[src/rtl/frame_buf_mem_initiator_pkg.sv]
`default_nettype none
// ============================================================================
// frame_buf_mem_initiator_pkg : shared states, enable levels, timing defaults
// Rev 1.0
// ============================================================================
package frame_buf_mem_initiator_pkg;

    typedef enum logic [2:0] {
        ST_IDLE = 3'd0,
        ST_WR   = 3'd1,
        ST_RD   = 3'd2,
        ST_CAP  = 3'd3,
        ST_GAP  = 3'd4
    } state_t;

    localparam logic ASSERT_L   = 1'b0;
    localparam logic DEASSERT_L = 1'b1;

    localparam int DEF_WR_HOLD  = 3;
    localparam int DEF_RD_HOLD  = 3;
    localparam int DEF_IDLE_GAP = 2;

    function automatic int max3(input int a, input int b, input int c);
        int m;
        m = (a > b) ? a : b;
        return (m > c) ? m : c;
    endfunction

endpackage
`default_nettype wire

[src/rtl/frame_buf_mem_initiator_addr_ctr.sv]
`default_nettype none
// ============================================================================
// frame_addr_ctr : frame address pointer with wrap and one-cycle wrap pulse
// Rev 1.0
// ============================================================================
module frame_addr_ctr #(
    parameter int                    ADDR_WIDTH   = 29,
    parameter logic [ADDR_WIDTH-1:0] BASE_ADDR    = ADDR_WIDTH'(1),
    parameter int                    FRAME_PIXELS = 307200
) (
    input  logic                  clk,
    input  logic                  reset,
    input  logic                  inc,
    output logic [ADDR_WIDTH-1:0] addr,
    output logic                  wrap_pulse
);

    localparam logic [ADDR_WIDTH-1:0] LAST_ADDR = BASE_ADDR + ADDR_WIDTH'(FRAME_PIXELS - 1);

    always_ff @(posedge clk) begin
        if (reset) begin
            addr       <= BASE_ADDR;
            wrap_pulse <= 1'b0;
        end else begin
            wrap_pulse <= 1'b0;
            if (inc) begin
                if (addr == LAST_ADDR) begin
                    addr       <= BASE_ADDR;
                    wrap_pulse <= 1'b1;
                end else begin
                    addr <= addr + 1'b1;
                end
            end
        end
    end

endmodule
`default_nettype wire

[src/rtl/frame_buf_mem_initiator.sv]
`default_nettype none
// ============================================================================
// frame_buf_mem_initiator : pixel write / scan-out read requester for the
// active-low, address-change-triggered frame-buffer memory port.  Rev 1.0
// ============================================================================
module frame_buf_mem_initiator
    import frame_buf_mem_initiator_pkg::*;
#(
    parameter int                    DATA_WIDTH   = 32,
    parameter int                    ADDR_WIDTH   = 29,
    parameter logic [ADDR_WIDTH-1:0] BASE_ADDR    = ADDR_WIDTH'(1),
    parameter int                    FRAME_PIXELS = 307200,
    parameter int                    WR_HOLD      = DEF_WR_HOLD,
    parameter int                    RD_HOLD      = DEF_RD_HOLD,
    parameter int                    IDLE_GAP     = DEF_IDLE_GAP
) (
    input  logic                  clk,
    input  logic                  reset,
    input  logic [DATA_WIDTH-1:0] in_data,
    input  logic                  in_valid,
    output logic                  in_ready,
    input  logic                  rd_req,
    output logic [DATA_WIDTH-1:0] out_data,
    output logic                  out_valid,
    output logic                  wr_frame_done,
    output logic                  rd_frame_done,
    output logic [ADDR_WIDTH-1:0] wr_addr,
    output logic [ADDR_WIDTH-1:0] rd_addr,
    output logic [DATA_WIDTH-1:0] wr_data,
    output logic                  wr_en_n,
    output logic                  rd_en_n,
    input  logic [DATA_WIDTH-1:0] rd_data
);

    localparam int CNT_W = $clog2(max3(WR_HOLD, RD_HOLD, IDLE_GAP) + 1);

    state_t                r_state;
    state_t                w_state_next;
    logic [CNT_W-1:0]      r_cnt;
    logic [CNT_W-1:0]      w_cnt_next;
    logic                  r_last_wr;
    logic                  w_last_wr_next;
    logic                  w_wr_en_n_next;
    logic                  w_rd_en_n_next;
    logic                  w_in_ready_next;
    logic                  w_out_valid_next;
    logic [DATA_WIDTH-1:0] w_wr_data_next;
    logic [DATA_WIDTH-1:0] w_out_data_next;
    logic                  w_wr_inc;
    logic                  w_rd_inc;

    frame_addr_ctr #(
        .ADDR_WIDTH   (ADDR_WIDTH),
        .BASE_ADDR    (BASE_ADDR),
        .FRAME_PIXELS (FRAME_PIXELS)
    ) u_wr_ptr (
        .clk        (clk),
        .reset      (reset),
        .inc        (w_wr_inc),
        .addr       (wr_addr),
        .wrap_pulse (wr_frame_done)
    );

    // Read wrap pulse lands on the same edge as out_valid, so they coincide.
    frame_addr_ctr #(
        .ADDR_WIDTH   (ADDR_WIDTH),
        .BASE_ADDR    (BASE_ADDR),
        .FRAME_PIXELS (FRAME_PIXELS)
    ) u_rd_ptr (
        .clk        (clk),
        .reset      (reset),
        .inc        (w_rd_inc),
        .addr       (rd_addr),
        .wrap_pulse (rd_frame_done)
    );

    always_ff @(posedge clk) begin
        if (reset) begin
            r_state   <= ST_IDLE;
            r_cnt     <= '0;
            r_last_wr <= 1'b0;
            wr_en_n   <= DEASSERT_L;
            rd_en_n   <= DEASSERT_L;
            in_ready  <= 1'b0;
            out_valid <= 1'b0;
            wr_data   <= '0;
            out_data  <= '0;
        end else begin
            r_state   <= w_state_next;
            r_cnt     <= w_cnt_next;
            r_last_wr <= w_last_wr_next;
            wr_en_n   <= w_wr_en_n_next;
            rd_en_n   <= w_rd_en_n_next;
            in_ready  <= w_in_ready_next;
            out_valid <= w_out_valid_next;
            wr_data   <= w_wr_data_next;
            out_data  <= w_out_data_next;
        end
    end

    always_comb begin
        w_state_next     = r_state;
        w_cnt_next       = r_cnt;
        w_last_wr_next   = r_last_wr;
        w_wr_en_n_next   = wr_en_n;
        w_rd_en_n_next   = rd_en_n;
        w_in_ready_next  = 1'b0;
        w_out_valid_next = 1'b0;
        w_wr_data_next   = wr_data;
        w_out_data_next  = out_data;
        w_wr_inc         = 1'b0;
        w_rd_inc         = 1'b0;

        case (r_state)
            ST_IDLE: begin
                w_cnt_next = '0;
                // A read wins only when the previous grant was a write.
                if (in_valid && (!r_last_wr || !rd_req)) begin
                    w_in_ready_next = 1'b1;
                    w_wr_data_next  = in_data;
                    w_wr_en_n_next  = ASSERT_L;
                    w_last_wr_next  = 1'b1;
                    w_state_next    = ST_WR;
                end else if (rd_req) begin
                    w_rd_en_n_next = ASSERT_L;
                    w_last_wr_next = 1'b0;
                    w_state_next   = ST_RD;
                end
            end
            ST_WR: begin
                if (r_cnt == CNT_W'(WR_HOLD - 1)) begin
                    w_wr_en_n_next = DEASSERT_L;
                    w_wr_inc       = 1'b1;
                    w_cnt_next     = '0;
                    w_state_next   = ST_GAP;
                end else begin
                    w_cnt_next = r_cnt + 1'b1;
                end
            end
            ST_RD: begin
                if (r_cnt == CNT_W'(RD_HOLD - 1)) begin
                    w_rd_en_n_next = DEASSERT_L;
                    w_cnt_next     = '0;
                    w_state_next   = ST_CAP;
                end else begin
                    w_cnt_next = r_cnt + 1'b1;
                end
            end
            ST_CAP: begin
                w_out_data_next  = rd_data;
                w_out_valid_next = 1'b1;
                w_rd_inc         = 1'b1;
                w_cnt_next       = '0;
                w_state_next     = ST_GAP;
            end
            ST_GAP: begin
                if (r_cnt == CNT_W'(IDLE_GAP - 1)) begin
                    w_cnt_next   = '0;
                    w_state_next = ST_IDLE;
                end else begin
                    w_cnt_next = r_cnt + 1'b1;
                end
            end
            default: begin
                w_wr_en_n_next = DEASSERT_L;
                w_rd_en_n_next = DEASSERT_L;
                w_cnt_next     = '0;
                w_state_next   = ST_IDLE;
            end
        endcase
    end

endmodule
`default_nettype wire

[config.mk]
export PLATFORM = asap7
export DESIGN_NAME = frame_buf_mem_initiator
export DESIGN_NICKNAME = d
export VERILOG_FILES = /design/src/rtl/frame_buf_mem_initiator_pkg.sv /design/src/rtl/frame_buf_mem_initiator_addr_ctr.sv /design/src/rtl/frame_buf_mem_initiator.sv
export SDC_FILE = /design/constraint.sdc
export NUM_CORES = 1
export LEC_CHECK = 0
export BUFFER_PORTS_ARGS = -buffer_cell BUFx2_ASAP7_75t_R
export CAP_MARGIN = 20
export CORE_UTILIZATION = 50
export CORNER = WC
export DETAILED_ROUTE_END_ITERATION = 7
export PLACE_DENSITY = 0.85
export SYNTH_ARGS = -nofsm -noshare
export SYNTH_HDL_FRONTEND = slang
export SYNTH_SLANG_ARGS = --single-unit
export TNS_END_PERCENT = 50
[constraint.sdc]
# times in ps, capacitances in fF
create_clock -name clk -period 545 [get_ports clk]
set_input_delay 0 -clock clk [delete_from_list [all_inputs] [get_ports clk]]
set_output_delay 0 -clock clk [all_outputs]
set_load 3 [all_outputs]
Yosys cells after proc, flatten, opt, wreduce, memory -nomap -nowiden
Cells that the tools add are included.
W data, S select, Z words.
- register bits: 134
- latch bits: 0
- bits in writable memories: 0
- memory bits (read-only): 0
- bits of input ports: 68
- memories kept: 0
- add/subtract/negate cells: 3
- multiply operators: 0
- div/mod/pow operators: 0
- magnitude comparators: 0
- equality and inequality tests: 15
- shifts and indexed selects: 0
- mux-type cells: 24
- bitwise operators: 5
- reductions and logical operators: 17
- operator list (cell ; count):
    $add A29 B1 Y29 const B ; 2
    $eq A29 B19 Y1 const B ; 2
    $mux W29 ; 2
    $mux W3 ; 5
    $pmux W3 S5 ; 1
    $ne A2 B2 Y1 const B ; 6
    $mux W1 ; 11
    $reduce_and A4 Y1 ; 2
    $reduce_or A2 Y1 ; 4
    $eq A3 B2 Y1 const B ; 2
    $pmux W1 S3 ; 2
    $reduce_or A3 Y1 ; 2
    $not A1 Y1 ; 5
    $mux W2 ; 2
    $pmux W2 S2 ; 1
    $reduce_and A2 Y1 ; 2
    $eq A3 B1 Y1 const B ; 1
    $eq A3 B3 Y1 const B ; 1
    $logic_not A3 Y1 ; 1
    $ne A3 B3 Y1 const B ; 1
    $reduce_and A3 Y1 ; 1
    $add A2 B1 Y2 const B ; 1
    $eq A2 B1 Y1 const B ; 1
    $eq A2 B2 Y1 const B ; 1
    4 further kinds ; 5

Depth between registers and ports, before layout
Gate-level depths: netlist (run 1).
- depth after elaboration: 5
- mapped depth: 9

Modules after synthesis
A second synthesis (run 1) with hierarchy kept.
- cells, all modules: 778
- area total of the unflattened synthesis: 96.447 um^2
- modules (own cells, without submodules) (module ; instances ; cells an instance ; area each (um^2)):
    frame_buf_mem_initiator ; 1 ; 418 ; 50.666
    frame_addr_ctr ; 2 ; 180 ; 22.891

Least setup slack after synthesis (run 1)
Ideal clock, no wire load.
- kind: register to register
- start point: register u_wr_ptr.addr[0]
- end point: register u_wr_ptr.addr[25]
- library setup time: 27.6 ps
- arrival: 422.0 ps
- data required time: 517.4 ps
- slack: 95.5 ps
- stages on the path, launching flop included: 8
- period minus slack after synthesis: 449.5 ps
- cell sequence: DFFHQNx1 OR5x1 BUFx6f OR3x1 BUFx6f OR4x2 XNOR2x1 AND2x4
- cells in the longest elaborated chain, start to end: 2
- elaborated cells between the ends (all ways): 3
- RTL lines (item ; RTL line ; text):
    start: declaration ; frame_buf_mem_initiator_addr_ctr.sv:14 ; output logic [ADDR_WIDTH-1:0] addr,
    start signal: assignment ; frame_buf_mem_initiator_addr_ctr.sv:31 ; addr <= addr + 1'b1;
    $add A29 B1 Y29 / $eq A29 B19 Y1 (equally long branches) ; frame_buf_mem_initiator_addr_ctr.sv:31, frame_buf_mem_initiator_addr_ctr.sv:27 ;
    $mux W29 * ; frame_buf_mem_initiator_addr_ctr.sv:27 ; if (addr == LAST_ADDR) begin
Every way passes the cells marked *; elsewhere a longest branch is shown, timed or not.
A chain may end at the register's enable or synchronous reset.

Worst setup path after layout (run 1)
- start point: register u_rd_ptr.addr[4]
- end point: register u_rd_ptr.addr[14]
- cells in the longest elaborated chain, start to end: 2
- elaborated cells between the ends (all ways): 3
- RTL lines (item ; RTL line):
    start: declaration ; frame_buf_mem_initiator_addr_ctr.sv:14
    start signal: assignment ; frame_buf_mem_initiator_addr_ctr.sv:31
    $add A29 B1 Y29 / $eq A29 B19 Y1 (equally long branches) ; frame_buf_mem_initiator_addr_ctr.sv:31, frame_buf_mem_initiator_addr_ctr.sv:27
    $mux W29 * ; frame_buf_mem_initiator_addr_ctr.sv:27
Marked as above.

==> metrics.txt, run 1 <==
status finished, final reports clean; Ports 196; CTS tree built; GPL Wtd Cong 0.5537; fin crit period 493.8 ps; First-pass DRT Iterations 4; CTS Buffer Depth 2; via count 8280; peak supply drop 2473 µV; chip height 15.99 µm; mean number of vias per cell 6.661; H-tree depth 4; worst skew pair latency 123 ps; Post-DP Area 107.5 µm²; Rel. slew slack 33.96%; Buffers on Ports 195; DRT iter0 DRCs 178; dpl hpwl 1459 µm; M2 wire length 864 µm; layout net count 1196; placed cells 997; clock-pin slew on the worst setup and hold paths 24 ps; fin worst setup slack 51.16 ps; CP arrival 593 ps; sequential fraction of the synthesis area 39.95%; most frequent cells in the layout BUFx2 (425), DFFHQNx1 (134), INVx1 (133), OA211x2 (72), OR3x1 (67); WP data required 644 ps; Most used DFF post-synth DFFHQNx1; sequential share of power 36.2%; Ys Warns 1; Slew Viols, Final 0; Hold Crit Class in2reg; Layout Cells excl Fill 1243; count of different cell masters after synthesis 33; combinational share of power 34.6%; Cell Int Power 0.5948 mW; number of nets with antenna violations after routing 0; TritonCTS buffer count 17; Final Hold Vio Count 0; Cells after Synth 800; per-cell routed wire length 1.953 µm; Cell Area, Synth 97.80 µm²; crit path capture type flip-flop; switching share of power 30.26%; Seq cells post-synth 134; Fmax achieved 2025 MHz; M4 WL 259 µm; synthesized net count 868; GRT Overall Usage 11.26%; # diodes 0; worst path cell trace OR4x1 > OR4x1 > BUFx6f > OR4x1 > XNOR2x1 > AND2x2; M3 wire len 1205 µm; Setup Slack @ Placement 58.65 ps; row cnt 51; number of global-route vias before repair 7927; commonest non-fill, non-tap cell in the layout BUFx2; Overflow after GRT 0; setup repair bufs after CTS 0; Leakage 1865 nW; core area 191.8 µm²; number of max-cap violations 0; RSZ-0062 raised after global routing no; final setup violation count 0; Worst Setup Start Kind flip-flop; die area 255.5 µm²; total negative slack 0 ps; share of cells above drive strength 1 55.21%; period utilization 90.61%; asr flop ratio synth 0%; Slowest Stage Delay on Critical Path 121 ps; largest net degree at the start of global routing 61; CP max FO 14; post-layout instance area 128.7 µm²; Crit path top cell by count OR4x1; P per Cell Area 6646 nW/µm²; first-pass GRT wire length 3810 µm; routed wire length 2427 µm; Least-Margin Pin Slew 211.3 ps; Setup Skew 9.008 ps; syn_area_per_cell 0.1223 µm²; clock root buffer BUFx4; clock share of power 29.2%; CP Class reg2reg; drt drc 0; Die Width 15.99 µm; Sw Pwr 0.2589 mW; P&R area growth vs syn 31.63%; slowest CP cell OR4x1; clk sink count 134; effective utilization at floorplan 50.98%
==> synthesized netlist by cell type, types with 4 or more instances <==
cell      count  area share, %
OR4x2         8           0.95
OR3x1        67            6.0
XNOR2x1      21            3.8
XNOR2x2      17            2.8
OR4x1        28            2.9
AND2x2       39            3.5
AND5x1        4           0.48
OA21x2        7           0.73
DFFHQNx1    134             40
OA211x2      72            8.6
AND4x1        8           0.83
AND3x1       23            2.1
NAND2x1      12            1.1
AO21x1       41            3.7
BUFx2       113            8.4
BUFx6f        5           0.75
OR2x2        14            1.3
INVx1       135            6.0
OAI21x1      16            1.9
OR5x1        15            1.8
==> final timing paths <==
| kind | from | end | slack, ps | cells after the start |
|---|---|---|---|---|
| worst max-delay path | u_rd_ptr.addr[4]$_SDFFE_PP0P_ | u_rd_ptr.addr[14]$_SDFFE_PP0P_ | 51 | 6 |
| worst min-delay path | in_data[8] | wr_data[8]$_SDFFE_PP0P_ | 6 | 5 |
| worst max register to register | u_rd_ptr.addr[4]$_SDFFE_PP0P_ | u_rd_ptr.addr[14]$_SDFFE_PP0P_ | 51 | 6 |
| worst min register to register | rd_en_n$_SDFFE_PP1P_ | rd_en_n$_SDFFE_PP1P_ | 103 | 2 |
==> cells by family (layout without fill, tap and decap cells) <==
| kind of cell | count (synthesis) | count (layout) | synth area share, % |
|---|---|---|---|
| buffers and inverters | 257 | 598 | 15.50 |
| and+or+nand+nor | 229 | 229 | 22.21 |
| AOI/OAI and AO/OA | 141 | 141 | 15.62 |
| DFF | 134 | 134 | 39.95 |
| xor gates and xnor gates | 39 | 39 | 6.708 |
==> routing by layer <==
metal  track usage [%]  up-vias  share of wire (%)
M7                   0        -                  0
M6                   0        0                  0
M5               3.171        0                4.0
M4               3.932      110                 11
M3               23.33      591                 50
M2               24.30     4336                 36
M1                   -     3243                  -
==> worst max-delay path: cells and delay by family (launching register included) <==
family,cells,cell delay (ps)
XOR/XNOR,1,20
buffers and inverters,1,59
AND/OR/NAND/NOR,4,289
flip-flops,1,99
==> per-stage QoR <==
step	utilization, %	hold slack [ps]	power [mW]
2_1_floorplan	-	27.41	0.5443
3_3_place_gp	56.03	55.82	0.5656
3_5_place_dp	56.03	56.07	0.5687
4_1_cts	66.73	0.1010	0.8497
5_1_grt	67.11	0.1480	0.8787
6_report	67.11	6.420	0.8556
==> flip-flops by register name, summed over array words and instances, names as in the netlist, 2 cells and up <==
signal	count
out_data	32
r_cnt	2
u_rd_ptr.addr	29
wr_data	32
r_state	3
u_wr_ptr.addr	29
==> cell type report <==
type,instances,area [µm²]
Fill cell,878,63.10
Multi-Input combinational cell,409,43.57
Sequential cell,134,39.07
Timing Repair Buffer,429,31.42
Inverter,137,6.065
Clock buffer,25,5.030
Tap cell,102,2.974
Clock inverter,7,0.6124
==> timing repair <==
action | in CTS | in global routing
gates resized for setup | 0 | 0
hold endpoints to repair | 75 | 10
hold buffers | 204 | 10
==> power groups by stage <==
stage	Combinational (mW)	Clock (mW)	Sequential [mW]
floorplan	0.228	0	0.316
global placement	0.249	0	0.316
detailed placement	0.252	0	0.317
CTS	0.290	0.250	0.309
global route	0.309	0.259	0.311
finish	0.296	0.250	0.310
(Power assumes the default switching activity.)
==> inputs of run 2 (changes only) <==
--- a/config.mk
+++ b/config.mk
@@ -5,12 +5,13 @@
 export SDC_FILE = /design/constraint.sdc
 export NUM_CORES = 1
 export LEC_CHECK = 0
+export ABC_AREA = 1
 export BUFFER_PORTS_ARGS = -buffer_cell BUFx2_ASAP7_75t_R
 export CAP_MARGIN = 20
 export CORE_UTILIZATION = 50
 export CORNER = WC
 export DETAILED_ROUTE_END_ITERATION = 7
-export PLACE_DENSITY = 0.85
+export PLACE_DENSITY = 0.83
 export SYNTH_ARGS = -nofsm -noshare
 export SYNTH_HDL_FRONTEND = slang
 export SYNTH_SLANG_ARGS = --single-unit
==> run 2 against run 1 <==
Compared with the run above: sequential power is 1% lower; via count up 11%; critical endpoint is now u_wr_ptr.addr[28]$_SDFFE_PP0P_; sequential cell count unchanged; largest power group unchanged; total power is 0.39% lower; clock skew increased by 0.48 ps; setup slack improved by 10 ps; global-route usage up 0.14 points; final area increased by 15%; cell count increased by 16%; clock power up 12%.
==> metrics.txt, run 2 <==
status finished, final reports clean (unchanged); crit path capture type flip-flop (unchanged); Cells after Synth 961 (was 800); drt drc 0 (unchanged); fin util 66.17% (was 67.11%); CP max FO 14 (unchanged); number of global-route vias before repair 9032 (was 7927); GRT Overall Usage 11.40% (was 11.26%); Ys Warns 1 (unchanged); syn_area_per_cell 0.1185 µm² (was 0.1223 µm²); per-cell routed wire length 1.906 µm (was 1.953 µm); Slew Viols, Final 0 (unchanged); TritonCTS buffer count 17 (unchanged); DRT iter0 DRCs 141 (was 178); post-CTS sizing 0 (unchanged); WP buf/inv 2 (was 1); Seq cells post-synth 134 (unchanged); die area 292.1 µm² (was 255.5 µm²); total negative slack 0 ps (unchanged); Hold Crit Class in2reg (unchanged); via count 9232 (was 8280); largest net degree at the start of global routing 63 (was 61); Synth top area share 34.31% (was 39.95%); Buffers on Ports 195 (unchanged); First-pass DRT Iterations 4 (unchanged); Final Hold Vio Count 0 (unchanged); RSZ-0062 raised after global routing no (unchanged); CP arrival 589 ps (was 593 ps); GPL Wtd Cong 0.5496 (was 0.5537); fin worst setup slack 61.47 ps (was 51.16 ps); row cnt 55 (was 51); layout net count 1385 (was 1196); effective utilization at floorplan 51.08% (was 50.98%); P per Cell Area 5777 nW/µm² (was 6646 nW/µm²); worst hold slack 5.730 ps (was 6.420 ps); Fillers 1066 (was 878); slowest CP cell DFFHQNx1 (was OR4x1); M3 wire len 1372 µm (was 1205 µm); first-pass GRT wire length 4312 µm (was 3810 µm); Ports 196 (unchanged); M2 wire length 977 µm (was 864 µm); Setup Skew 9.490 ps (was 9.008 ps); Rel. slew slack 36.03% (was 33.96%); asr flop ratio synth 0% (unchanged); worst path cell trace NOR2x2 > NAND2x2 > NOR2x2 > BUFx3 > NAND3x1 > INVx1 > AOI21x1 > NOR3x1 (was OR4x1 > OR4x1 > BUFx6f > OR4x1 > XNOR2x1 > AND2x2); final setup violation count 0 (unchanged); Leakage 1913 nW (was 1865 nW); synthesized net count 1029 (was 868); # diodes 0 (unchanged); count of different cell masters after synthesis 35 (was 33); Compound-Gate Fraction of Synth Area 20.26% (was 15.62%); Die Width 17.09 µm (was 15.99 µm); Cell Area, Synth 113.9 µm² (was 97.80 µm²); CTS Buffer Depth 2 (unchanged); Design Power 0.8523 mW (was 0.8556 mW); Crit path top cell by count NOR2x2 (was OR4x1); Fmax achieved 2068 MHz (was 2025 MHz); Synth area leader DFFHQNx1 (unchanged); area of the multi-input gates 60.14 µm² (was 43.57 µm²); H-tree depth 4 (unchanged); CTS tree built (unchanged); number of nets with antenna violations after routing 0 (unchanged); P&R area growth vs syn 29.55% (was 31.63%); dpl hpwl 1743 µm (was 1459 µm); Simple-Gate Fraction of Synth Area 32.13% (was 22.21%); synth cell count leaders INVx1 (167), DFFHQNx1 (134), NAND2x1 (133) (was INVx1 (135), DFFHQNx1 (134), BUFx2 (113)); WP data required 651 ps (was 644 ps); most frequent cells in the layout BUFx2 (411), INVx1 (166), DFFHQNx1 (134), NAND2x1 (133), NOR2x1 (100) (was BUFx2 (425), DFFHQNx1 (134), INVx1 (133), OA211x2 (72), OR3x1 (67)); Overflow after GRT 0 (unchanged); core area 222.9 µm² (was 191.8 µm²); clk sink count 134 (unchanged); largest family of logic cells by synthesized area simple AND/OR/NAND/NOR gates (unchanged); period utilization 88.72% (was 90.61%); mean number of vias per cell 6.411 (was 6.661); number of max-cap violations 0 (unchanged); sequential fraction of the synthesis area 34.31% (was 39.95%); Regs by FF count out_data (32), wr_data (32) (unchanged); flip-flop and latch area 39.07 µm² (unchanged); chip height 17.09 µm (was 15.99 µm); clock root buffer BUFx4 (unchanged); fin crit period 483.5 ps (was 493.8 ps); Setup Slack @ Placement 70.93 ps (was 58.65 ps); leading post-synthesis cells by cell area DFFHQNx1 (34%), NAND2x1 (10%), NOR2x1 (7.7%) (was DFFHQNx1 (40%), OA211x2 (8.6%), BUFx2 (8.4%)); post-synthesis xor/xnor area fraction 0.4353% (was 6.708%); Worst Setup Start Kind flip-flop (unchanged); cell with the most instances after synthesis INVx1 (unchanged); Least-Margin Pin Slew 204.7 ps (was 211.3 ps); delay-heaviest family, CP simple AND/OR/NAND/NOR gates (unchanged); share of cells above drive strength 1 46.54% (was 55.21%); adder-cell area share of the yosys netlist 0% (unchanged); M4 WL 305 µm (was 259 µm); peak supply drop 3115 µV (was 2473 µV); CP Class reg2reg (unchanged); worst skew pair latency 124 ps (was 123 ps); Most used DFF post-synth DFFHQNx1 (unchanged); commonest non-fill, non-tap cell in the layout BUFx2 (unchanged); routed wire length 2745 µm (was 2427 µm); Slowest Stage Delay on Critical Path 115 ps (was 121 ps); clock-pin slew on the worst setup and hold paths 23 ps (was 24 ps)
run 2: cell types whose count changed in the layout (fill, tap and decap cells not counted), sizes merged, moves of 20 or more:
cell,change
AOI21,+45
AO21,-25
NOR2,+106
XNOR2,-38
OR4,-35
OA211,-37
OR3,-63
INV,+34
NOR3,+24
OA21,+72
NAND3,+20
NAND2,+130
run 2: area by class of cell:
class,instances,area share [%]
Multi-Input combinational cell,576,40.77
Inverter,171,5.159
Tap cell,110,2.174
Timing Repair Buffer,417,20.73
Clock buffer,22,3.548
Sequential cell,134,26.49
Clock inverter,10,1.137
run 2: worst register-to-register path, stage by stage, from the launching register on:
cell and delay, ps:
DFFHQNx1 115, NOR2x2 51, NAND2x2 44, NOR2x2 77, BUFx3 76, NAND3x1 38, INVx1 22, AOI21x1 24
NOR3x1 20
run 2: routing by layer:
metal | vias to the layer above | track usage, %
M1 | 3691 | -
M4 | 100 | 3.166
M3 | 571 | 24.55
M2 | 4868 | 24.92
M5 | 2 | 2.473
M7 | - | 0
M6 | 0 | 0
run 2: worst paths after layout:
kind | to | cells after the start | slack (ps) | startpoint
min | rd_en_n$_SDFFE_PP1P_ | 7 | 6 | rd_req
min reg2reg | rd_en_n$_SDFFE_PP1P_ | 3 | 93 | rd_en_n$_SDFFE_PP1P_
max | u_wr_ptr.addr[28]$_SDFFE_PP0P_ | 8 | 61 | r_state[0]$_SDFFE_PP0P_
max reg2reg | u_wr_ptr.addr[28]$_SDFFE_PP0P_ | 8 | 61 | r_state[0]$_SDFFE_PP0P_
run 2: repair_timing:
action	in CTS	in global routing
hold buffers	209	4
hold endpoints to repair	75	4
setup buffers	0	0
run 2: per-stage QoR:
stage / instance area [µm²] / std cells
finish: 147.5 / 1440
global route: 147.5 / 1440
CTS: 147.2 / 1436
detailed placement: 125.1 / 1195
global placement: 125.1 / 1195
floorplan: 113.9 / 961
run 2: cells by family after synthesis:
logic type / Yosys count
compound gates: 211
xor+xnor: 3
buf+inv: 251
flops: 134
simple gates: 362
run 2: power breakdown:
group / total, mW / internal (mW) / switching, mW
Sequential: 0.306 / 0.285 / 0.0203
Combinational: 0.268 / 0.126 / 0.141
Clock: 0.279 / 0.171 / 0.108
Total: 0.852 / 0.582 / 0.269
